[src/rtl/spi_slave.sv]
// Mode-0 SPI responder: 16-bit frames (RW, address, data) decoded onto a single-cycle register bus.
// Optional burst/auto-increment mode is enabled by defining SPI_SLAVE_AUTOINC_EN.
module spi_slave #(
  parameter int SYNC_STAGES = 2,
  parameter int ADDR_W      = 7,
  parameter int DATA_W      = 8
) (
  input  logic              clk,
  input  logic              rst_n,
  input  logic              sck,
  input  logic              cs,
  input  logic              mosi,
  output logic              miso,
  output logic              miso_oe,
  output logic [ADDR_W-1:0] reg_addr,
  output logic [DATA_W-1:0] reg_wdata,
  output logic              reg_we,
  output logic              reg_re,
  input  logic [DATA_W-1:0] reg_rdata,
  output logic              done,
  output logic [1:0]        dbg_state
);

  localparam int CMD_BITS   = 1 + ADDR_W;
  localparam int FRAME_BITS = CMD_BITS + DATA_W;
  localparam int CNT_W      = $clog2(FRAME_BITS);
  localparam int SH_W       = (CMD_BITS > DATA_W) ? CMD_BITS : DATA_W;

  typedef enum logic [1:0] {
    IDLE = 2'd0,
    CMD  = 2'd1,
    DATA = 2'd2,
    HOLD = 2'd3
  } state_t;

  state_t                 state_q, state_d;
  logic [SYNC_STAGES-1:0] sck_sync_q, sck_sync_d;
  logic [SYNC_STAGES-1:0] cs_sync_q, cs_sync_d;
  logic [SYNC_STAGES-1:0] mosi_sync_q, mosi_sync_d;
  logic                   sck_prev_q, sck_prev_d;
  logic                   cs_prev_q, cs_prev_d;
  logic [CNT_W-1:0]       cnt_q, cnt_d;
  logic [SH_W-1:0]        shift_q, shift_d;
  logic [DATA_W-1:0]      tx_q, tx_d;
  logic                   rw_q, rw_d;
  logic                   re_p1_q, re_p1_d;
  logic                   re_p2_q, re_p2_d;
  logic                   inc_q, inc_d;
  logic                   miso_q, miso_d;
  logic                   miso_oe_q, miso_oe_d;
  logic [ADDR_W-1:0]      reg_addr_q, reg_addr_d;
  logic [DATA_W-1:0]      reg_wdata_q, reg_wdata_d;
  logic                   reg_we_q, reg_we_d;
  logic                   reg_re_q, reg_re_d;
  logic                   done_q, done_d;

  logic            sck_s, cs_s, mosi_s;
  logic            sck_rise, sck_fall, cs_fall;
  logic [SH_W-1:0] shift_in;

  assign sck_s    = sck_sync_q[SYNC_STAGES-1];
  assign cs_s     = cs_sync_q[SYNC_STAGES-1];
  assign mosi_s   = mosi_sync_q[SYNC_STAGES-1];
  assign sck_rise = sck_s & ~sck_prev_q;
  assign sck_fall = ~sck_s & sck_prev_q;
  assign cs_fall  = ~cs_s & cs_prev_q;
  assign shift_in = {shift_q[SH_W-2:0], mosi_s};

  // Handshake: reg_we/reg_re are single-clk strobes qualified by reg_addr in the same clk;
  // reg_rdata is taken exactly two clk after the clk in which reg_re is high.
  always_comb begin
    sck_sync_d  = {sck_sync_q[SYNC_STAGES-2:0], sck};
    cs_sync_d   = {cs_sync_q[SYNC_STAGES-2:0], cs};
    mosi_sync_d = {mosi_sync_q[SYNC_STAGES-2:0], mosi};
    sck_prev_d  = sck_s;
    cs_prev_d   = cs_s;
    state_d     = state_q;
    cnt_d       = cnt_q;
    shift_d     = shift_q;
    tx_d        = tx_q;
    rw_d        = rw_q;
    re_p1_d     = reg_re_q;
    re_p2_d     = re_p1_q;
    inc_d       = 1'b0;
    miso_d      = miso_q;
    miso_oe_d   = miso_oe_q;
    reg_addr_d  = reg_addr_q;
    reg_wdata_d = reg_wdata_q;
    reg_we_d    = 1'b0;
    reg_re_d    = 1'b0;
    done_d      = 1'b0;

    if (re_p2_q) tx_d = reg_rdata;
    // Write bursts bump the address one clk late so reg_we sees the address just written.
    if (inc_q) reg_addr_d = reg_addr_q + ADDR_W'(1);

    case (state_q)
      IDLE: begin
        miso_d    = 1'b0;
        miso_oe_d = 1'b0;
        if (cs_fall) begin
          state_d = CMD;
          cnt_d   = '0;
        end
      end
      CMD: begin
        if (cs_s) begin
          state_d   = IDLE;
          miso_d    = 1'b0;
          miso_oe_d = 1'b0;
        end else if (sck_rise) begin
          shift_d = shift_in;
          cnt_d   = cnt_q + CNT_W'(1);
          if (cnt_q == CNT_W'(CMD_BITS - 1)) begin
            rw_d       = shift_in[CMD_BITS-1];
            reg_addr_d = shift_in[ADDR_W-1:0];
            reg_re_d   = shift_in[CMD_BITS-1];
            miso_oe_d  = shift_in[CMD_BITS-1];
            state_d    = DATA;
          end
        end
      end
      DATA: begin
        if (cs_s) begin
          state_d   = IDLE;
          miso_d    = 1'b0;
          miso_oe_d = 1'b0;
        end else if (sck_rise) begin
          shift_d = shift_in;
          cnt_d   = cnt_q + CNT_W'(1);
          if (cnt_q == CNT_W'(FRAME_BITS - 1)) begin
            done_d = 1'b1;
            if (!rw_q) begin
              reg_we_d    = 1'b1;
              reg_wdata_d = shift_in[DATA_W-1:0];
            end
`ifdef SPI_SLAVE_AUTOINC_EN
            state_d = DATA;
            cnt_d   = CNT_W'(CMD_BITS);
            if (rw_q) begin
              reg_addr_d = reg_addr_q + ADDR_W'(1);
              reg_re_d   = 1'b1;
            end else begin
              inc_d = 1'b1;
            end
`else
            state_d = HOLD;
`endif
          end
        end else if (sck_fall && rw_q) begin
          miso_d = tx_q[DATA_W-1];
          tx_d   = {tx_q[DATA_W-2:0], 1'b0};
        end
      end
      HOLD: begin
        if (cs_s) begin
          state_d   = IDLE;
          miso_d    = 1'b0;
          miso_oe_d = 1'b0;
        end
      end
      default: state_d = IDLE;
    endcase
  end

  always_ff @(posedge clk or negedge rst_n) begin
    if (!rst_n) begin
      state_q     <= IDLE;
      sck_sync_q  <= '0;
      cs_sync_q   <= '1;
      mosi_sync_q <= '0;
      sck_prev_q  <= 1'b0;
      cs_prev_q   <= 1'b1;
      cnt_q       <= '0;
      shift_q     <= '0;
      tx_q        <= '0;
      rw_q        <= 1'b0;
      re_p1_q     <= 1'b0;
      re_p2_q     <= 1'b0;
      inc_q       <= 1'b0;
      miso_q      <= 1'b0;
      miso_oe_q   <= 1'b0;
      reg_addr_q  <= '0;
      reg_wdata_q <= '0;
      reg_we_q    <= 1'b0;
      reg_re_q    <= 1'b0;
      done_q      <= 1'b0;
    end else begin
      state_q     <= state_d;
      sck_sync_q  <= sck_sync_d;
      cs_sync_q   <= cs_sync_d;
      mosi_sync_q <= mosi_sync_d;
      sck_prev_q  <= sck_prev_d;
      cs_prev_q   <= cs_prev_d;
      cnt_q       <= cnt_d;
      shift_q     <= shift_d;
      tx_q        <= tx_d;
      rw_q        <= rw_d;
      re_p1_q     <= re_p1_d;
      re_p2_q     <= re_p2_d;
      inc_q       <= inc_d;
      miso_q      <= miso_d;
      miso_oe_q   <= miso_oe_d;
      reg_addr_q  <= reg_addr_d;
      reg_wdata_q <= reg_wdata_d;
      reg_we_q    <= reg_we_d;
      reg_re_q    <= reg_re_d;
      done_q      <= done_d;
    end
  end

  assign miso      = miso_q;
  assign miso_oe   = miso_oe_q;
  assign reg_addr  = reg_addr_q;
  assign reg_wdata = reg_wdata_q;
  assign reg_we    = reg_we_q;
  assign reg_re    = reg_re_q;
  assign done      = done_q;
  assign dbg_state = state_q;

endmodule

[config.mk]
export PLATFORM = asap7
export DESIGN_NAME = spi_slave
export DESIGN_NICKNAME = d
export VERILOG_FILES = /design/src/rtl/spi_slave.sv
export SDC_FILE = /design/constraint.sdc
export NUM_CORES = 1
export LEC_CHECK = 0
export BUFFER_PORTS_ARGS = -buffer_cell BUFx2_ASAP7_75t_R
export CORE_MARGIN = 2.5
export CORE_UTILIZATION = 50
export CORNER = BC
export DETAILED_ROUTE_END_ITERATION = 8
export PLACE_DENSITY = 0.72
export SLEW_MARGIN = 20
export SYNTH_ARGS = -nofsm -noshare
export SYNTH_HDL_FRONTEND = slang
export SYNTH_SLANG_ARGS = --single-unit
[constraint.sdc]
# times in ps, capacitances in fF
create_clock -name clk -period 400 [get_ports clk]
set_clock_uncertainty 15 [all_clocks]
set_input_delay 80 -clock clk [delete_from_list [all_inputs] [get_ports clk]]
set_output_delay 80 -clock clk [all_outputs]
set_load 5 [all_outputs]
==> results of run 1 <==
## registers in the layout (all words and copies together), names as in the netlist, 2 cells and up
signal,cells
dbg_state,2
sck_sync_q,2
cs_sync_q,2
tx_q,8
reg_wdata,8
shift_q,7
mosi_sync_q,2
cnt_q,4
reg_addr,7
## kinds of logic after synthesis
family / after synthesis / share of synthesized area (%)
xor+xnor: 1 / 0.4464
buf+inv: 55 / 9.416
flops: 52 / 54.87
compound gates: 58 / 16.96
simple gates: 70 / 18.18
other cells: 1 / 0.1218
## through the flow
| step | utilization (%) | hold slack (ps) | instance area [um^2] | setup slack [ps] |
|---|---|---|---|---|
| 6_report | 61.43 | 16.71 | 41.92 | 121.2 |
| 5_1_grt | 61.43 | 13.48 | 41.92 | 115.6 |
| 4_1_cts | 61.43 | 16.59 | 41.92 | 122.6 |
| 3_5_place_dp | 60.34 | 16.06 | 41.17 | 125.4 |
| 3_3_place_gp | 60.34 | 16.03 | 41.17 | 128.3 |
| 2_1_floorplan | - | 15.83 | 38.16 | 192.4 |
## worst max-delay path, stage by stage (launching register included)
cell and delay [ps]:
DFFASRHQNx1 85, XOR2x2 40, AND4x1 70, AOI21x1 26, AO21x1 21, AO22x2 18
## power breakdown
group / total (uW) / switching (uW) / internal, uW
combinational: 62.0 / 33.0 / 29.0
sequential: 173 / 24.0 / 149
clock: 98.6 / 59.9 / 38.7
## cell usage after synthesis (all sizes together)
library cell  number  area share [%]
NOR3               1            0.45
OR3                2            0.53
OR4                2            0.57
TIEHI              1            0.12
OA211              3            0.97
DFFASRHQN         52              55
AO21               8             2.0
XOR2               1            0.45
AND5               1            0.81
OR2                1            0.24
NOR2               1            0.24
OA21              33             9.4
AO22               1            0.41
NAND2             38             9.3
BUF               10             3.6
INV               45             5.8
AND2              12             2.9
AO32               3            0.97
AND3               6             1.5
AOI21              2            0.65
OAI21              8             2.6
AND4               6             1.7
## worst max-delay path by stage
stage,startpoint,end,slack [ps],cells past startpoint
finish,dbg_state[0]$_DFFE_PN0P_,cnt_q[2]$_DFFE_PN0P_,121,5
global placement,dbg_state[0]$_DFFE_PN0P_,cnt_q[2]$_DFFE_PN0P_,128,5
floorplan,dbg_state[0]$_DFFE_PN0P_,reg_wdata[7]$_DFFE_PN0P_,192,8
detailed placement,dbg_state[0]$_DFFE_PN0P_,cnt_q[2]$_DFFE_PN0P_,125,5
global route,dbg_state[0]$_DFFE_PN0P_,cnt_q[2]$_DFFE_PN0P_,116,5
CTS,dbg_state[0]$_DFFE_PN0P_,cnt_q[2]$_DFFE_PN0P_,123,5
## area by class of cell
type                    instances  area, um^2
tie cells                      52       2.274
clock buffers                   7      0.6707
multi-input cells             129       12.79
fillers                       396       26.32
flip-flops and latches         52       19.71
repair buffers                 35       2.566
clock inverters                 1     0.07290
well taps                      60       1.750
inverters                      45       2.085
## metal layers
layer  global-route usage (%)  vias up  wire length (um)
M7                          0        -                 0
M6                          0        0                 0
M5                      1.493        0                21
M4                      1.859       25                60
M3                      6.793       85               253
M2                      8.917     1179               237
M1                          -      864                 -
==> reports/metrics.csv, run 1 <==
stage,metric,value,unit
timing,Worst Max-Slew Pin Slew,120.0,ps
clock_network,Worst-path clk slew,31,ps
setup_path,Crit Path Max Fanout,20,
min_path,hold depth,1,
drt,Iter 0 DRT Violations,84,
clock_network,clock root buffer,BUFx2,
drt,WL per Instance,1.501,um
timing,Final Hold Viols,0,
die,I/O pins,35,
setup_path,FF-to-FF End,cnt_q[2]$_DFFE_PN0P_,
power,power density cells,7965,mW/mm^2
final_layout,share of post-route cells with drive strength above 1,30.84,%
timing,"Slew Viols, Final",0,
clock_network,CTS tree,built,
clock_network,TritonCTS Buffers,5,
clock_network,Hold Buf Count CTS,0,
timing,final setup vio count,0,
setup_path,"Arr. time, crit path",304,ps
yosys,Mapped Area,35.93,um^2
die,# rows,30,
flow_run,Max Cap Viol,0,
drt,DR pass1 iterations,4,
place,Routability Congestion,0.5319,
global_routing,first-pass GRT wire length,915,um
power,"Power, Total",333.9,uW
timing,RSZ-0062 raised after global routing,no,
setup_path,Setup Crit Path Kind,flip-flop to flip-flop,
timing,Tmin final,278.8,ps
yosys,Cells after Synth,237,
min_path,worst hold path type,flip-flop to flip-flop,
die,Die X,13.48,um
place,PortBufs,34,
global_routing,grt ovf,0,
setup_path,reg2reg start,dbg_state[0]$_DFFE_PN0P_,
global_routing,via count of the first global-routing pass,1872,
yosys,register area share after synthesis,54.87,%
timing,period utilization,69.69,%
drt,post-route antenna net violation count,0,
die,core footprint,68.23,um^2
drt,vias per std cell,5.651,
setup_path,worst reg-to-reg path cell count,5,
timing,Fmax,3.587,GHz
clock_network,CTS Buffer Depth,2,
place,dpl hpwl,440.9,um
global_routing,largest net degree at the start of global routing,34,
setup_path,Worst setup SP type,flip-flop,
die,Chip Height,13.48,um
drt,# DRC,0,
clock_network,worst-skew pair later-pin latency,42,ps
clock_network,post-CTS resize count,0,
min_path,hold_sp,re_p1_q$_DFF_PN0_,
setup_path,reg2reg setup slack,121,ps
final_layout,most frequent cells in the layout,"DFFASRHQNx1 (52), TIEHIx1 (52), INVx1 (43)",
yosys,Synth Area per Inst,0.1516,um^2
clock_network,Post-CTS Setup Bufs,0,
clock_network,clock sinks,52,
timing,worst relative slew slack,62.50,%
final_layout,Area Overhead vs Synth,16.68,%
place,placed cells,373,
yosys,Unique masters post-synth,30,
clock_network,H-tree levels,2,
yosys,Yosys reg bits,52,
drt,Routed WL,572,um
setup_path,Setup crit end kind,flip-flop,
min_path,Hold Crit Endpoint,re_p2_q$_DFF_PN0_,
power,maximum vdd drop,0.002414,V
power,Leak,0.01994,uW
setup_path,Critical Path RT,425,ps
yosys,Synthesis Warnings,1,
die,initial cell density of the core,52.65,%
final_layout,Final #Nets,333,
outcome,status,"complete, no violations",
final_layout,Post-Layout Cell Count,381,
final_layout,antenna cell count,0,
drt,via count,2153,
die,Die ar.,181.6,um^2
global_routing,GRT Overall Usage,3.866,%
timing,setup tns final,0,ps
(Power assumes the default switching activity.)
==> run 2: changes to the inputs <==
--- a/config.mk
+++ b/config.mk
@@ -5,12 +5,13 @@
 export SDC_FILE = /design/constraint.sdc
 export NUM_CORES = 1
 export LEC_CHECK = 0
+export ABC_AREA = 1
 export BUFFER_PORTS_ARGS = -buffer_cell BUFx2_ASAP7_75t_R
 export CORE_MARGIN = 2.5
 export CORE_UTILIZATION = 50
 export CORNER = BC
 export DETAILED_ROUTE_END_ITERATION = 8
-export PLACE_DENSITY = 0.72
+export PLACE_DENSITY = 0.74
 export SLEW_MARGIN = 20
 export SYNTH_ARGS = -nofsm -noshare
 export SYNTH_HDL_FRONTEND = slang
==> constraint.sdc (replaced) <==
# times in ps, capacitances in fF
create_clock -name clk -period 225 [get_ports clk]
set_clock_uncertainty 15 [all_clocks]
set_input_delay 45 -clock clk [delete_from_list [all_inputs] [get_ports clk]]
set_output_delay 45 -clock clk [all_outputs]
set_load 5 [all_outputs]
==> run 2 against run 1 <==
  * First-iteration DRC count rose by 26%
  * Sequential share of layout area fell by 4.4 points
  * Core utilization rose by 2.1 points
  * Design area rose by 10%
  * Clock power rose by 71%
  * Final cell count rose by 15%
  * Via count rose by 11%
  * Area after synthesis rose by 6.8%
  * Setup slack got worse by 110 ps
  * Count of clock-buffer cells in the layout did not move
  * Highest routed layer unchanged
==> reports/metrics.csv, run 2 <==
stage,metric,value,unit,change
drt,WL per Instance,1.469,um,-2.1%
min_path,hold depth,4,,+3
die,Die X,13.76,um,+2.1%
global_routing,first-pass GRT wire length,1.094,mm,+20%
timing,setup tns final,0,ps,unchanged
global_routing,largest net degree at the start of global routing,29,,-15%
setup_path,Setup Crit Path Kind,flip-flop to output pin,,
timing,Worst Max-Slew Pin Slew,88.65,ps,-31.36 ps
die,Chip Height,13.76,um,+2.1%
final_layout,most frequent cells in the layout,"INVx1 (58), DFFASRHQNx1 (52), TIEHIx1 (52)",,
setup_path,FF-to-FF End,tx_q[1]$_DFF_PN0_,,
clock_network,post-CTS resize count,0,,unchanged
final_layout,"most common cell after layout, fill and taps aside",INVx1,,
yosys,Area contributors post-synth,"DFFASRHQNx1 (51%), NAND2x1 (11%), NOR2x1 (8.9%)",,
setup_path,worst reg-to-reg path cell count,9,,+4
timing,final setup vio count,0,,unchanged
place,PortBufs,34,,unchanged
place,dpl hpwl,500.3,um,+13%
setup_path,Critical Path RT,165,ps,-260 ps
yosys,post-synth top area share,51.39,%,-3.5 points
final_layout,share of post-route cells with drive strength above 1,20.80,%,-10 points
timing,worst relative slew slack,72.30,%,+9.8 points
global_routing,grt ovf,0,,unchanged
global_routing,GRT Overall Usage,4.321,%,+0.45 points
min_path,worst hold path type,input port to flip-flop,,
drt,M4 Wirelength,59,um,-1.7%
place,Post-Place Worst Slack,14.67,ps,-110.7 ps
power,power density cells,17920,mW/mm^2,+120%
setup_path,"Arr. time, crit path",156,ps,-148 ps
clock_network,clock root buffer,BUFx2,,
yosys,Synth Area per Inst,0.1410,um^2,-7.0%
setup_path,Worst setup SP type,flip-flop,,
drt,vias per std cell,5.476,,-3.1%
timing,Final Hold Viols,0,,unchanged
yosys,register area share after synthesis,51.39,%,-3.5 points
outcome,status,"complete, no violations",,
final_layout,fin util,63.53,%,+2.1 points
yosys,Most used DFF post-synth,DFFASRHQNx1,,
drt,via count,2393,,+11%
die,I/O pins,35,,unchanged
final_layout,antenna cell count,0,,unchanged
setup_path,reg2reg setup slack,10,ps,-112 ps
drt,Routed WL,642,um,+12%
die,initial cell density of the core,52.71,%,+0.065 points
clock_network,CTS tree,built,,
timing,period utilization,95.86,%,
place,Routability Congestion,0.5480,,+3.0%
setup_path,reg2reg start,dbg_state[1]$_DFFE_PN0P_,,
timing,WHS,5.071,ps,-11.63 ps
global_routing,via count of the first global-routing pass,2275,,+22%
die,# rows,31,,+3.3%
setup_path,Crit Path Max Fanout,4,,-80%
clock_network,Worst-path clk slew,33,ps,+2 ps
yosys,Unique masters post-synth,26,,-13%
timing,worst setup margin,9.321,ps,-111.9 ps
min_path,Hold Crit Endpoint,tx_q[6]$_DFF_PN0_,,
timing,"Slew Viols, Final",0,,unchanged
timing,Fmax,4.637,GHz,
die,core footprint,72.77,um^2,+6.6%
drt,post-route antenna net violation count,0,,unchanged
power,Leak,0.02179,uW,+9.3%
timing,RSZ-0062 raised after global routing,no,,
power,maximum vdd drop,0.005021,V,+110%
die,Die ar.,189.3,um^2,+4.2%
yosys,Yosys reg bits,52,,unchanged
drt,WL M2,229,um,-3.4%
yosys,Synthesis Warnings,1,,unchanged
drt,DR pass1 iterations,2,,-2
timing,Tmin final,215.7,ps,
clock_network,CTS Buffer Depth,2,,unchanged
clock_network,clock sinks,52,,unchanged
yosys,ys async rst share,100.0,%,unchanged
yosys,most numerous cell in the Yosys netlist,INVx1,,
drt,# DRC,0,,unchanged
setup_path,Setup crit end kind,output pin,,
final_layout,FF/Latch Area,19.71,um^2,unchanged
flow_run,Max Cap Viol,0,,unchanged
final_layout,Area Overhead vs Synth,20.52,%,
final_layout,multi-input logic area,14.80,um^2,+16%
yosys,Cells after Synth,272,,+15%
final_layout,Filler cells,419,,+5.8%
drt,Iter 0 DRT Violations,106,,+26%
yosys,Mapped Area,38.36,um^2,+6.8%
yosys,Post-synth top cells,"INVx1 (58), DFFASRHQNx1 (52), NAND2x1 (47)",,
clock_network,worst-skew pair later-pin latency,44,ps,+2 ps
drt,routed length on M3,326,um,+29%
clock_network,H-tree levels,2,,unchanged
final_layout,Final #Nets,387,,+16%
clock_network,TritonCTS Buffers,5,,unchanged
min_path,hold_sp,reg_rdata[6],,
yosys,largest area contributor in the netlist,DFFASRHQNx1,,
[run 2: cell types whose count changed in the layout (fill, tap and decap cells not counted), sizes merged, moves of 2 or more]
| cell | change |
|---|---|
| NOR2 | +42 |
| OA21 | -32 |
| INV | +17 |
| BUF | +16 |
| NAND2 | +13 |
| OAI21 | +13 |
| AND2 | -9 |
| AND4 | -6 |
| AND3 | +4 |
| AO32 | -3 |
| OA211 | -3 |
| AO21 | +2 |
| OAI22 | +2 |
| OR3 | -2 |
[run 2: repair_timing]
item / in CTS / in global routing
setup endpoints to repair: 0 / 2
setup buffers: 0 / 2
hold buffers: 7 / 0
hold endpoints to repair: 24 / 0
[run 2: power by group]
part	switching (uW)	internal [uW]
sequential	38.8	294
combinational	201	125
clock	110	59.3
[run 2: worst max-delay path by stage]
stage          cells after the start                        to  slack (ps)                startpoint
6_report                           3              dbg_state[1]           9  dbg_state[1]$_DFFE_PN0P_
5_1_grt                            3              dbg_state[1]         0.8  dbg_state[1]$_DFFE_PN0P_
4_1_cts                            3              dbg_state[1]         0.4  dbg_state[1]$_DFFE_PN0P_
3_5_place_dp                       7  reg_wdata[6]$_DFFE_PN0P_          15      cnt_q[1]$_DFFE_PN0P_
3_3_place_gp                       7  reg_wdata[5]$_DFFE_PN0P_          19      cnt_q[1]$_DFFE_PN0P_
2_1_floorplan                      9         tx_q[7]$_DFF_PN0_          16    cs_sync_q[1]$_DFF_PN1_
[run 2: cell families (layout without fill, tap and decap cells)]
kind of cell	after synthesis	count (layout)	share of synthesized area, %
simple gates	110	110	26.72
buf+inv	69	121	9.920
flops	52	52	51.39
compound gates	37	37	10.60
xor+xnor	3	3	1.254
other cells	1	52	0.1140
[run 2: area by class of cell]
cell class	count	share of cell area, %
tie cells	52	4.920
clock inverters	1	0.1892
multi-input cells	150	32.01
inverters	62	6.149
well taps	62	3.910
flip-flops and latches	52	42.64
clock buffers	7	1.325
repair buffers	51	8.862
[run 2: critical path, stage by stage, from the launching register on]
cell and delay [ps]:
DFFASRHQNx1 53, BUFx3 21, INVx1 15, BUFx2 23
[run 2: stage by stage]
step	std cells	total power, uW	area (um^2)
5_1_grt	437	864.7	46.23
3_5_place_dp	420	661.5	44.79
2_1_floorplan	323	620.2	40.59
6_report	437	828.3	46.23
4_1_cts	435	830.4	46.00
3_3_place_gp	420	658.4	44.79
[run 2: layer usage]
layer | vias up | share of wire [%] | global-route usage (%)
M5 | 0 | 4.2 | 1.463
M7 | - | 0 | 0
M3 | 96 | 51 | 8.477
M6 | 0 | 0 | 0
M4 | 28 | 9.2 | 2.217
M2 | 1319 | 36 | 8.951
M1 | 950 | - | -
==> run 3: changes to the inputs <==
--- a/config.mk
+++ b/config.mk
@@ -5,13 +5,14 @@
 export SDC_FILE = /design/constraint.sdc
 export NUM_CORES = 1
 export LEC_CHECK = 0
-export ABC_AREA = 1
 export BUFFER_PORTS_ARGS = -buffer_cell BUFx2_ASAP7_75t_R
+export CELL_PAD_IN_SITES_DETAIL_PLACEMENT = 1
+export CELL_PAD_IN_SITES_GLOBAL_PLACEMENT = 1
 export CORE_MARGIN = 2.5
-export CORE_UTILIZATION = 50
+export CORE_UTILIZATION = 42
 export CORNER = BC
 export DETAILED_ROUTE_END_ITERATION = 8
-export PLACE_DENSITY = 0.74
+export PLACE_DENSITY = 0.77
 export SLEW_MARGIN = 20
 export SYNTH_ARGS = -nofsm -noshare
 export SYNTH_HDL_FRONTEND = slang
==> run 3 against run 2 <==
  * Worst hold slack improved by 0.69 ps
  * Via count decreased by 3.3%
  * Largest power group unchanged
  * Largest cell class unchanged
  * Global-route usage decreased by 0.28 points
  * Critical path depth unchanged
==> reports/metrics.csv, run 3 (synthesized netlist as in run 1, its figures left out) <==
stage,metric,value,unit,change
outcome,status,"complete, no violations",,
die,Die X,14.25,um,+3.6%
min_path,worst hold path type,input port to flip-flop,,
power,maximum vdd drop,0.004350,V,-13%
clock_network,TritonCTS Buffers,5,,unchanged
drt,WL per Instance,1.647,um,+12%
timing,setup tns final,0,ps,unchanged
timing,worst relative slew slack,68.44,%,-3.9 points
timing,RSZ-0062 raised after global routing,no,,
setup_path,reg2reg setup slack,11,ps,+2 ps
power,sequential power share,51.2,%,+11 points
global_routing,grt ovf,0,,unchanged
setup_path,Crit path largest cell delay,55,ps,+2 ps
setup_path,"logic depth of the worst path, buffers included",3,,unchanged
clock_network,H-tree levels,2,,unchanged
power,Sw Ratio,37.94,%,-4.3 points
final_layout,antenna cell count,0,,unchanged
die,# rows,33,,+6.5%
power,Int Power,362.7,uW,-24%
drt,post-route antenna net violation count,0,,unchanged
clock_network,clock root buffer,BUFx2,,
power,Comb pwr share,21.5,%,-18 points
drt,Iter 0 DRT Violations,52,,-51%
global_routing,via count of the first global-routing pass,2222,,-2.3%
timing,Worst Max-Slew Pin Slew,101.0,ps,+12.36 ps
place,PortBufs,34,,unchanged
clock_network,clock sinks,52,,unchanged
die,initial cell density of the core,43.92,%,-8.8 points
setup_path,crit-path cells,BUFx3 -> INVx2 -> BUFx2,,
setup_path,"Arr. time, crit path",155,ps,about the same
setup_path,Setup Crit Path Kind,flip-flop to output pin,,
final_layout,Area Overhead vs Synth,20.50,%,about the same
timing,Tmin final,215.4,ps,-0.3120 ps
die,core footprint,81.79,um^2,+12%
setup_path,Critical Path RT,165,ps,about the same
timing,"Slew Viols, Final",0,,unchanged
global_routing,GRT Overall Usage,4.040,%,-0.28 points
drt,via count,2315,,-3.3%
setup_path,Worst setup SP type,flip-flop,,
setup_path,Setup crit end kind,output pin,,
flow_run,Max Cap Viol,0,,unchanged
power,power density cells,13500,mW/mm^2,-25%
setup_path,Worst path top cell family by delay,buffers and inverters,,
place,dpl hpwl,511.3,um,+2.2%
setup_path,reg2reg start,dbg_state[0]$_DFFE_PN0P_,,
final_layout,share of post-route cells with drive strength above 1,33.93,%,+13 points
clock_network,CTS Buffer Depth,2,,unchanged
timing,Final Hold Viols,0,,unchanged
timing,period utilization,95.72,%,-0.14 points
clock_network,Worst-path clk slew,36,ps,+3 ps
drt,DR pass1 iterations,2,,unchanged
final_layout,Final #Nets,348,,-10%
drt,# DRC,0,,unchanged
clock_network,worst-skew pair later-pin latency,43,ps,about the same
power,Leak,0.02116,uW,-2.9%
global_routing,largest net degree at the start of global routing,29,,unchanged
setup_path,slowest stage cell on the critical path,DFFASRHQNx1,,
setup_path,worst reg-to-reg path cell count,7,,-2
setup_path,FF-to-FF End,reg_wdata[5]$_DFFE_PN0P_,,
setup_path,Crit Path Max Fanout,6,,+2
place,Routability Congestion,0.5199,,-5.1%
power,Switch Pwr,221.7,uW,-37%
drt,Routed WL,662,um,+3.1%
place,placed instance area,42.08,um^2,-6.1%
setup_path,Worst Setup SP,dbg_state[1]$_DFFE_PN0P_,,
clock_network,post-CTS resize count,0,,unchanged
die,Chip Height,14.25,um,+3.6%
die,Die ar.,203.0,um^2,+7.2%
drt,vias per std cell,5.759,,+5.2%
power,clock power share,27.3,%,+6.9 points
final_layout,final instance area,43.29,um^2,-6.4%
timing,final setup vio count,0,,unchanged
die,I/O pins,35,,unchanged
clock_network,CTS tree,built,,
timing,Fmax,4.643,GHz,+0.14%
global_routing,first-pass GRT wire length,1.062,mm,-2.9%
setup_path,"Buf+Inv Stages, Crit Path",3,,unchanged
final_layout,most frequent cells in the layout,"DFFASRHQNx1 (52), TIEHIx1 (52), BUFx2 (47)",,
setup_path,Critical Path End,dbg_state[1],,
run 3: how the worst min path moves through the flow:
| stage | cells after the start | slack (ps) | start | to |
|---|---|---|---|---|
| floorplan | 0 | 4 | rst_n | cs_prev_q$_DFF_PN1_ |
| global placement | 1 | 16 | mosi_sync_q[0]$_DFF_PN0_ | mosi_sync_q[1]$_DFF_PN0_ |
| detailed placement | 1 | 17 | sck_sync_q[0]$_DFF_PN0_ | sck_sync_q[1]$_DFF_PN0_ |
| CTS | 2 | 1 | reg_rdata[0] | tx_q[0]$_DFF_PN0_ |
| global route | 3 | 3 | mosi | mosi_sync_q[0]$_DFF_PN0_ |
| finish | 3 | 6 | mosi | mosi_sync_q[0]$_DFF_PN0_ |
run 3: power by group through the flow:
stage / combinational, uW / clock [uW] / sequential [uW]
floorplan: 104 / 0 / 302
global placement: 122 / 0 / 307
detailed placement: 123 / 0 / 307
CTS: 126 / 164 / 299
global route: 133 / 171 / 302
finish: 126 / 159 / 299
run 3: through the flow:
stage               power (uW)  util, %  cells  worst slack (ps)  hold WS [ps]
global placement         428.7    51.44    386             19.27         15.94
detailed placement       429.6    51.44    386             18.04         16.56
floorplan                406.1        -    288             17.42         4.208
CTS                      589.8    52.83    401             6.603         1.194
global route             606.2    52.92    402             2.260         3.401
finish                   584.5    52.92    402             9.633         5.758
run 3: metal layers:
layer | vias to the layer above | GRT usage (%) | part of all wire [%] | wire [um]
M1 | 894 | - | - | -
M2 | 1310 | 8.998 | 41 | 274
M3 | 90 | 8.137 | 48 | 319
M4 | 21 | 1.504 | 6.9 | 46
M5 | 0 | 0.9677 | 3.2 | 21
M6 | 0 | 0 | 0 | 0
M7 | - | 0 | 0 | 0
run 3: repair_timing:
action                    CTS  global route
hold endpoints to repair   14             1
setup buffers               0             0
hold buffers                7             1
run 3: cell type report:
| cell class | count | area (um^2) |
|---|---|---|
| fillers | 594 | 38.51 |
| flip-flops and latches | 52 | 19.71 |
| multi-input cells | 129 | 12.79 |
| repair buffers | 50 | 3.878 |
| tie cells | 52 | 2.274 |
| inverters | 45 | 2.085 |
| well taps | 66 | 1.925 |
| clock buffers | 5 | 0.3645 |
| clock inverters | 3 | 0.2624 |
run 3: worst register-to-register path: cells and delay by family, from the launching register on:
| family | cells | stage delay [ps] |
|---|---|---|
| AOI/OAI and AO/OA | 1 | 17 |
| buffers and inverters | 3 | 51 |
| DFF | 1 | 52 |
| and+or+nand+nor | 3 | 68 |
